<file path="config.mk">
export PLATFORM = asap7
export DESIGN_NAME = mode_select_fsm
export DESIGN_NICKNAME = d
export VERILOG_FILES = /design/src/rtl/mode_select_fsm.sv
export SDC_FILE = /design/constraint.sdc
export NUM_CORES = 1
export LEC_CHECK = 0
export ABC_CLOCK_PERIOD_IN_PS = 320
export BUFFER_PORTS_ARGS = -buffer_cell BUFx4_ASAP7_75t_R
export CAP_MARGIN = 20
export CELL_PAD_IN_SITES_DETAIL_PLACEMENT = 1
export CELL_PAD_IN_SITES_GLOBAL_PLACEMENT = 1
export CORE_ASPECT_RATIO = 0.75
export CORE_MARGIN = 1
export CORE_UTILIZATION = 35
export CORNER = TC
export DETAILED_ROUTE_END_ITERATION = 8
export GPL_TIMING_DRIVEN = 0
export PLACE_DENSITY_LB_ADDON = 0.1
export SLEW_MARGIN = 20
export SYNTH_ARGS = -nofsm -noshare
export SYNTH_HDL_FRONTEND = slang
export SYNTH_SLANG_ARGS = --single-unit
</file>
<file path="constraint.sdc">
# times in ps, capacitances in fF
create_clock -name clk -period 320 [get_ports clk]
set_input_delay 96 -clock clk [delete_from_list [all_inputs] [get_ports clk]]
set_output_delay 96 -clock clk [all_outputs]
set_load 10 [all_outputs]
</file>
<file path="src/rtl/mode_select_fsm.sv">
// Game/mode selector: debounces per-mode key requests, waits for release, enters the mode with a start pulse.
// Optional idle timeout back to the menu is built only when IDLE_TIMEOUT_EN is defined.
module mode_select_fsm #(
  parameter int NUM_MODES       = 2,
  parameter int DEBOUNCE_CYCLES = 4,
  parameter int IDLE_CYCLES     = 1000000
) (
  input  logic                             clk,
  input  logic                             iResetn,
  input  logic [NUM_MODES-1:0]             iKey,
  input  logic                             iBack,
  output logic [$clog2(NUM_MODES+1)-1:0]   oMode,
  output logic                             oStart,
  output logic                             oActive,
  output logic                             oTimeout
);

  localparam int MODE_W = $clog2(NUM_MODES + 1);
  localparam int CNT_W  = $clog2(DEBOUNCE_CYCLES + 1);
  localparam logic [CNT_W-1:0] DEB_MAX = CNT_W'(DEBOUNCE_CYCLES);

  localparam logic [1:0] MENU      = 2'd0;
  localparam logic [1:0] SEL_WAIT  = 2'd1;
  localparam logic [1:0] ACTIVE    = 2'd2;
  localparam logic [1:0] EXIT_WAIT = 2'd3;

  if (NUM_MODES < 1) begin : g_chk_modes
    $error("mode_select_fsm: NUM_MODES must be at least 1");
  end
  if (DEBOUNCE_CYCLES < 1) begin : g_chk_deb
    $error("mode_select_fsm: DEBOUNCE_CYCLES must be at least 1");
  end
  if (IDLE_CYCLES < 1) begin : g_chk_idle
    $error("mode_select_fsm: IDLE_CYCLES must be at least 1");
  end

  logic [1:0]        state;
  logic [CNT_W-1:0]  deb_cnt;
  logic [CNT_W-1:0]  deb_next;
  logic [MODE_W-1:0] sel;
  logic [MODE_W-1:0] prev_cand;
  logic [MODE_W-1:0] cand_idx;
  logic              cand_vld;

  // Lowest-index key wins when several are pressed together.
  always_comb begin
    cand_vld = 1'b0;
    cand_idx = '0;
    for (int k = NUM_MODES - 1; k >= 0; k--) begin
      if (iKey[k]) begin
        cand_vld = 1'b1;
        cand_idx = MODE_W'(k);
      end
    end
  end

  // A zero counter makes "same candidate" and "new candidate" both yield 1.
  always_comb begin
    deb_next = '0;
    if (cand_vld) begin
      if (cand_idx != prev_cand)
        deb_next = CNT_W'(1);
      else if (deb_cnt == DEB_MAX)
        deb_next = deb_cnt;
      else
        deb_next = deb_cnt + CNT_W'(1);
    end
  end

`ifdef IDLE_TIMEOUT_EN
  localparam int IDLE_W = $clog2(IDLE_CYCLES + 1);
  localparam logic [IDLE_W-1:0] IDLE_LAST = IDLE_W'(IDLE_CYCLES - 1);

  logic [IDLE_W-1:0] idle_cnt;
  logic              idle_now;

  assign idle_now = (iKey == '0) && !iBack;
`else
  assign oTimeout = 1'b0;
`endif

  always_ff @(posedge clk or negedge iResetn) begin
    if (!iResetn) begin
      state     <= MENU;
      deb_cnt   <= '0;
      sel       <= '0;
      prev_cand <= '0;
      oMode     <= '0;
      oStart    <= 1'b0;
      oActive   <= 1'b0;
`ifdef IDLE_TIMEOUT_EN
      idle_cnt  <= '0;
      oTimeout  <= 1'b0;
`endif
    end else begin
      oStart   <= 1'b0;
`ifdef IDLE_TIMEOUT_EN
      oTimeout <= 1'b0;
`endif
      case (state)
        MENU: begin
          oMode   <= '0;
          oActive <= 1'b0;
          prev_cand <= cand_idx;
          if (iBack) begin
            state   <= EXIT_WAIT;
            deb_cnt <= '0;
          end else if (cand_vld && (deb_next == DEB_MAX)) begin
            state   <= SEL_WAIT;
            sel     <= cand_idx;
            deb_cnt <= '0;
          end else begin
            deb_cnt <= deb_next;
          end
        end
        SEL_WAIT: begin
          if (iBack) begin
            state <= EXIT_WAIT;
          end else if (iKey == '0) begin
            state   <= ACTIVE;
            oMode   <= sel + MODE_W'(1);
            oActive <= 1'b1;
            oStart  <= 1'b1;
`ifdef IDLE_TIMEOUT_EN
            idle_cnt <= '0;
`endif
          end
        end
        ACTIVE: begin
          if (iBack) begin
            state   <= EXIT_WAIT;
            oMode   <= '0;
            oActive <= 1'b0;
`ifdef IDLE_TIMEOUT_EN
          end else if (!idle_now) begin
            idle_cnt <= '0;
          end else if (idle_cnt == IDLE_LAST) begin
            state    <= MENU;
            oMode    <= '0;
            oActive  <= 1'b0;
            oTimeout <= 1'b1;
            deb_cnt  <= '0;
            idle_cnt <= '0;
          end else begin
            idle_cnt <= idle_cnt + IDLE_W'(1);
`endif
          end
        end
        EXIT_WAIT: begin
          oMode   <= '0;
          oActive <= 1'b0;
          deb_cnt <= '0;
          if (!iBack)
            state <= MENU;
        end
        default: begin
          state   <= MENU;
          oMode   <= '0;
          oActive <= 1'b0;
          deb_cnt <= '0;
        end
      endcase
    end
  end

endmodule

</file>
==> metrics.txt, run 1 <==
Setup-failing EPs final 0; setup TNS 0 ps; DRT Pass-1 Iters 2; RePlAce Congestion 0.467; htree depth 1; Synth Cell Area 9.86 um2; Vias/cell 5.41; count of final max-slew check failures 0; post-cts resize count 0; Yosys warnings 1; IO buf count 7; IR drop worst, VDD 1190 uV; HPWL after DPL 144 um; vias in the first global route 677; minimum clock period 249 ps; Post-Layout Cell Count 128; Clock Latency Late Sink 40 ps; Crit Path Max Fanout 3; register bit count reported by yosys 11; hold slack 51.9 ps; WL M3 87 um; Distinct cells, synth 24; Core ar. 26.1 um2; final setup margin 71.5 ps; Setup CP Type reg2out; M4 wire len 13 um; Synth Area per Inst 0.131 um2; placed cell count 124; top cell type's share of synthesized area 0.423; RR Startpoint state[0]; share of post-route cells with drive strength above 1 0.302; Die Span Y 6.60 um; Max Cap Violations 0; Vias 692; die area 53.6 um2; clock buffer depth 2; worst reg2reg path depth 4; most common cell in the netlist INVx1; Synth Instances 75; area leader, netlist DFFASRHQNx1; gr usage total 0.0465; f_max 4020 MHz; Antenna Nets Post-Route 0; I/O Pins 10; largest net degree at the start of global routing 12; Antenna diodes 0; top cells by count, synth 17 x INVx1, 11 x DFFASRHQNx1, 7 x OR3x1, 5 x AND2x2, 5 x AO32x1; post-CTS setup buffers 0; Pwr Density 6630 mW/mm2; Worst Max-Slew Pin Slew 59.3 ps; Slew HR 0.815; WL M2 74 um; HP Class in2async; ys async rst share 1.00; CP Launch Type flip-flop; Critical Path AT 153 ps; die width 8.13 um; Worst-path clk slew 22 ps; sequential share of the synthesized area 0.423; Clock Skew 2.92 ps; crit share post-route 0.777; Initial Util 0.377; Top FF cell, synth DFFASRHQNx1; FP Rows 16; Max Used Layer M5; status finished, final reports clean; final hold vios 0; Design Power 0.0811 mW; clk sink count 11; global route total overflow 0; # DRC 0; pre-CTS WS 74.4 ps; Post-Route WL 178 um; Final nets 102; Synth area leaders DFFASRHQNx1 42%, INVx1 7.5%, OR3x1 6.2%; r2r endpoint deb_cnt[1]; RSZ-0062 raised after global routing no; CP endpoint kind primary output; static leakage 8.90 nW; hold_buf cts 0; DR iter-0 viols 26; global-route wire length before repair 299 um; setup slack, reg-to-reg 103 ps; Worst EP required 224 ps; clock root buffer BUFx2; TritonCTS buffer count 3; TritonCTS clock tree done; Syn-to-layout area delta 24.1%; drt wl/cell 1.39 um
-- registers in the layout (all words and copies together) (netlist names) --
name and count:
oMode 2, sel 1, state 2, oActive 1, deb_cnt 3, oStart 1
prev_cand 1
-- per-stage QoR --
| stage | instance area, um2 | utilization |
|---|---|---|
| finish | 12.2 | 0.468 |
| global placement | 11.9 | 0.457 |
| CTS | 12.2 | 0.468 |
| floorplan | 10.3 | - |
| global route | 12.2 | 0.468 |
| detailed placement | 11.9 | 0.457 |
-- report_power, final --
| part | total, mW | switching (mW) | leakage [nW] | internal (mW) |
|---|---|---|---|---|
| clock network | 0.0263 | 0.0136 | 0.273 | 0.0127 |
| registers | 0.0326 | 0.00262 | 1.76 | 0.0300 |
| logic | 0.0221 | 0.0126 | 6.87 | 0.00948 |
-- cell usage in the layout (no fill, tap or decap) --
cell | Yosys | layout
TIEHIx1 | 1 | 11
BUFx4 | 0 | 7
AOI22x1 | 1 | 1
BUFx6f | 1 | 1
TIELOx1 | 1 | 1
OAI21x1 | 2 | 2
AO221x1 | 1 | 1
NOR2x2 | 1 | 1
OA21x2 | 3 | 3
DFFASRHQNx1 | 11 | 11
AND3x1 | 3 | 3
AO32x1 | 5 | 5
NOR2x1 | 2 | 2
AO21x1 | 4 | 4
OR2x6 | 1 | 1
OA211x2 | 3 | 3
OAI22x1 | 1 | 1
XNOR2x2 | 1 | 1
XOR2x2 | 1 | 1
BUFx2 | 1 | 5
OR3x1 | 7 | 7
INVx1 | 17 | 17
AO221x2 | 1 | 1
AND2x2 | 5 | 5
NAND2x1 | 1 | 1
-- critical path, cell delays in order, from the launching register on --
cell	delay, ps
DFFASRHQNx1	57
INVx1	17
BUFx4	37
-- how the worst max path moves through the flow --
stage | from | to | slack (ps) | cells after the start
detailed placement | iBack | sel[0] | 74 | 5
global placement | iBack | sel[0] | 72 | 5
global route | oMode[0] | oMode[0] | 64 | 2
CTS | oMode[1] | oMode[1] | 70 | 2
floorplan | iKey[0] | deb_cnt[2] | 88 | 5
finish | oMode[1] | oMode[1] | 71 | 2
-- metal layers --
layer  vias up  GRT usage
M7           -          0
M6           0          0
M5           0     0.0119
M4           7     0.0293
M3          24     0.0858
M2         378      0.101
M1         283          -
-- cells by family after synthesis --
family                 count (synthesis)  share of synthesized area
buffers and inverters                 19                     0.0976
XOR/XNOR                               2                     0.0325
AO/OA/AOI/OAI                         21                      0.246
other                                  2                    0.00888
flip-flops                            11                      0.423
AND/OR/NAND/NOR                       20                      0.192
-- final cells by class --
class	count	area (um2)
well taps	32	0.933
repair buffers	7	0.714
multi-input cells	43	4.64
plain buffers	2	0.219
tie cells	12	0.525
inverters	17	0.744
fillers	186	13.9
flip-flops and latches	11	4.17
clock buffers	4	0.292
No activity file was read; power rests on OpenSTA's default activity.
==> run 2: changes to the inputs <==
- ABC_CLOCK_PERIOD_IN_PS: 320 -> 212
- clock period: 320 -> 212 ps (I/O delays scaled with it)
==> metrics.txt, run 2 (same netlist as run 1, synthesis figures left out) <==
status finished, final reports clean; Antenna Nets Post-Route 0; global-route wire length before repair 301 um; Clock Skew 2.57 ps; vias in the first global route 682; clk sink count 11; Max Cap Violations 0; M4 wire len 12 um; Buf/Inv on CP 2; worst reg2reg path depth 4; f_max 4830 MHz; gr usage total 0.0468; TritonCTS clock tree done; IR drop worst, VDD 1820 uV; slowest CP cell DFFASRHQNx1; TritonCTS buffer count 3; share of post-route cells with drive strength above 1 0.337; clock buffer depth 2; clock root buffer BUFx2; die width 8.13 um; Final nets 104; post-route cell area 12.6 um2; RSZ-0062 raised after global routing yes; global route total overflow 0; max reg flops 3; crit-path max cell delay 63 ps; Worst-path clk slew 22 ps; family with the most delay on the worst path flip-flops; static leakage 9.72 nW; Vias/cell 5.47; Worst Max-Slew Pin Slew 59.3 ps; Crit Path Max Fanout 3; Initial Util 0.377; hold_buf cts 0; crit path cell chain INVx2, BUFx6f; crit share post-route 0.976; Filler Cell Count 190; Setup CP Type reg2out; Core ar. 26.1 um2; Post-Route WL 183 um; HP Class in2async; drt wl/cell 1.41 um; most common library cell in the layout ignoring fill and taps INVx1; Clock Latency Late Sink 40 ps; critical path depth 2; CP Launch Type flip-flop; Critical Path AT 143 ps; Syn-to-layout area delta 27.7%; WL M2 77 um; setup slack, reg-to-reg 7 ps; setup TNS 0 ps; Post-DP Area 11.9 um2; IO buf count 7; DRT Pass-1 Iters 2; DR iter-0 viols 29; largest net degree at the start of global routing 12; final hold vios 0; Top reg by flops deb_cnt; count of final max-slew check failures 0; Pwr Density 10000 mW/mm2; Top Registers deb_cnt (3), oMode (2), state (2); # DRC 0; Setup-failing EPs final 0; Antenna diodes 0; r2r endpoint sel[0]; minimum clock period 207 ps; Worst EP required 148 ps; I/O Pins 10; die area 53.6 um2; most frequent cells in the layout 15 x INVx1, 11 x DFFASRHQNx1, 11 x TIEHIx1, 7 x OR3x1; Vias 711; FP Rows 16; HPWL after DPL 144 um; WL M3 88 um; CP endpoint kind primary output; Die Span Y 6.60 um; htree depth 1; RePlAce Congestion 0.467; RR Startpoint deb_cnt[1]; Slew HR 0.815
run 2: changes by cell type in the layout (fill, tap and decap cells not counted):
cell / previous run / this run
INVx2: 0 / 2
BUFx3: 0 / 2
BUFx6f: 1 / 4
BUFx4f: 0 / 1
INVx1: 17 / 15
BUFx4: 7 / 3
run 2: repair_timing:
item                       CTS  global route
setup endpoints to repair    4             6
gates resized for setup      3             6
setup buffers                1             1
run 2: layout make-up:
type	count	area, um2	share of cell area
inverter	17	0.773	0.0614
tie	12	0.525	0.0417
buffer	2	0.219	0.0174
multi-input combinational	43	4.64	0.368
tap	32	0.933	0.0742
clock buffer	4	0.292	0.0232
sequential	11	4.17	0.331
timing repair buffer	9	1.04	0.0823
run 2: worst max path at each step:
stage | from | endpoint
2_1_floorplan | state[0] | deb_cnt[1]
3_3_place_gp | state[0] | deb_cnt[1]
3_5_place_dp | state[0] | deb_cnt[1]
4_1_cts | oMode[1] | oMode[1]
5_1_grt | oMode[0] | oMode[0]
6_report | oMode[0] | oMode[0]
run 2: report_power, final:
part	internal [mW]	switching, mW	total [mW]
clock	0.0191	0.0210	0.0401
combinational	0.0167	0.0207	0.0374
sequential	0.0453	0.00301	0.0483
total	0.0811	0.0448	0.126
run 2: metal layers:
| metal | vias up | GRT usage | part of all wire |
|---|---|---|---|
| M1 | 287 | - | - |
| M2 | 395 | 0.102 | 0.42 |
| M3 | 22 | 0.0852 | 0.48 |
| M4 | 7 | 0.0293 | 0.066 |
| M5 | 0 | 0.0136 | 0.033 |
| M6 | 0 | 0 | 0 |
| M7 | - | 0 | 0 |
run 2: metrics by stage:
| stage | cells | total power, mW | utilization | hold WS (ps) | setup WS [ps] |
|---|---|---|---|---|---|
| after detailed placement | 124 | 0.0839 | 0.457 | 68.2 | -2.56 |
| after CTS | 129 | 0.125 | 0.473 | 19.3 | 0.140 |
| after global placement | 124 | 0.0837 | 0.457 | 68.0 | -3.39 |
| after floorplan | 85 | 0.0772 | - | 42.4 | 5.28 |
| after global routing | 130 | 0.132 | 0.482 | 17.6 | -1.11 |
| final | 130 | 0.126 | 0.482 | 19.3 | 5.10 |
==> run 3: changes to the inputs <==
--- a/constraint.sdc
+++ b/constraint.sdc
@@ -4,2 +4,2 @@
 set_output_delay 63.6 -clock clk [all_outputs]
-set_load 10 [all_outputs]
+set_load 5 [all_outputs]
==> metrics.txt, run 3 (same netlist as run 1, synthesis figures left out) <==
HPWL after DPL 144 um; Crit Path Max Fanout 6; die width 8.13 um; # DRC 0; Antenna diodes 0; Design Power 0.124 mW; FP Rows 16; crit-path max cell delay 81 ps; Initial Util 0.377; IR drop worst, VDD 1820 uV; DR iter-0 viols 17; Critical Path AT 228 ps; I/O Pins 10; Worst-path clk slew 22 ps; Core ar. 26.1 um2; Setup-failing EPs final 0; Max Cap Violations 0; count of final max-slew check failures 0; minimum clock period 206 ps; WL M2 75 um; Filler Cell Count 189; global route total overflow 0; Top reg by flops deb_cnt; Comb power frac 0.290; clock buffer depth 2; post-route cell area 12.6 um2; Vias 712; CP Launch Type flip-flop; Vias/cell 5.39; die area 53.6 um2; TritonCTS buffer count 3; Max Used Layer M5; Final nets 106; Clock Power Share 0.321; WL M3 90 um; drt wl/cell 1.39 um; RePlAce Congestion 0.467; crit path cell chain INVx1, OR3x1, AOI22x1, AO221x1; DRT Pass-1 Iters 2; Slew HR 0.815; Post-Route WL 183 um; HP Class in2async; Post-Route Utilization 0.483; max reg flops 3; Setup CP Type reg2reg; Post-Layout Cell Count 132; Worst EP required 234 ps; RSZ-0062 raised after global routing no; clock root buffer BUFx2; hold_buf cts 0; global-route wire length before repair 300 um; crit share post-route 0.970; M4 wire len 13 um; clk sink count 11; RR Startpoint deb_cnt[1]; largest net degree at the start of global routing 12; part of the power in registers 0.389; worst reg2reg path depth 4; status finished, final reports clean; Pint 0.0810 mW; setup slack, reg-to-reg 6 ps; slowest CP cell DFFASRHQNx1; Top Registers deb_cnt (3), oMode (2), state (2); Pwr Density 9830 mW/mm2; r2r endpoint sel[0]; gr usage total 0.0466; Antenna Nets Post-Route 0; final hold vios 0; Die Span Y 6.60 um; Clock Latency Late Sink 40 ps; Clock Skew 2.98 ps; vias in the first global route 681; Post-DP Area 11.9 um2; static leakage 9.60 nW; f_max 4860 MHz; most common library cell in the layout ignoring fill and taps INVx1; TritonCTS clock tree done; share of post-route cells with drive strength above 1 0.330; IO buf count 7; Sw Ratio 0.347; CP endpoint kind flip-flop; most frequent cells in the layout 17 x INVx1, 11 x DFFASRHQNx1, 11 x TIEHIx1, 7 x OR3x1; placed cell count 124; sw power 0.0430 mW; Syn-to-layout area delta 28.1%; Worst Max-Slew Pin Slew 59.3 ps; htree depth 1
run 3: cell count changes in the layout (fill, tap and decap cells not counted), sizes merged:
cell | previous run | this run
BUF | 15 | 17
run 3: worst max path at each step:
stage	to	startpoint	slack [ps]	depth (start not counted)
after CTS	oMode[1]	oMode[1]	0.6	2
after detailed placement	deb_cnt[1]	state[0]	-3	4
after global routing	oMode[1]	oMode[1]	0.7	2
after floorplan	deb_cnt[1]	state[0]	5	4
final	sel[0]	deb_cnt[1]	6	4
after global placement	deb_cnt[1]	state[0]	-3	4
run 3: stage by stage:
step                      setup TNS [ps]  worst slack, ps  hold WS [ps]
after global routing                   0            0.716          17.6
after CTS                              0            0.555          19.3
after detailed placement           -3.80            -2.56          68.2
after global placement             -6.49            -3.39          68.0
after floorplan                        0             5.28          42.4
final                                  0             6.43          19.3
run 3: layout make-up:
cell class                      instances  area, um2  area share
Tie cell                               12      0.525      0.0416
Timing Repair Buffer                   11       1.11      0.0878
Tap cell                               32      0.933      0.0739
Multi-Input combinational cell         43       4.64       0.367
Sequential cell                        11       4.17       0.330
Clock buffer                            4      0.292      0.0231
Buffer                                  2      0.219      0.0173
Inverter                               17      0.744      0.0589
run 3: critical path: cells and delay by family (launching register included):
| family | cells | cell delay (ps) |
|---|---|---|
| buffers and inverters | 1 | 21 |
| AND/OR/NAND/NOR | 1 | 35 |
| flip-flops | 1 | 81 |
| AO/OA/AOI/OAI | 2 | 50 |
run 3: per-layer routing:
metal / vias to the layer above / GRT usage
M1: 291 / -
M2: 388 / 0.101
M3: 26 / 0.0864
M4: 7 / 0.0293
M5: 0 / 0.0119
M6: 0 / 0
M7: - / 0
run 3: timing repair:
item,CTS,global route
setup endpoints to repair,1,5
gates resized for setup,0,3
setup buffers,1,3
run 3: power groups by stage:
stage	clock (mW)	sequential (mW)	combinational, mW
2_1_floorplan	0	0.0501	0.0257
3_3_place_gp	0	0.0505	0.0318
3_5_place_dp	0	0.0505	0.0320
4_1_cts	0.0410	0.0488	0.0332
5_1_grt	0.0436	0.0485	0.0381
6_report	0.0399	0.0483	0.0360
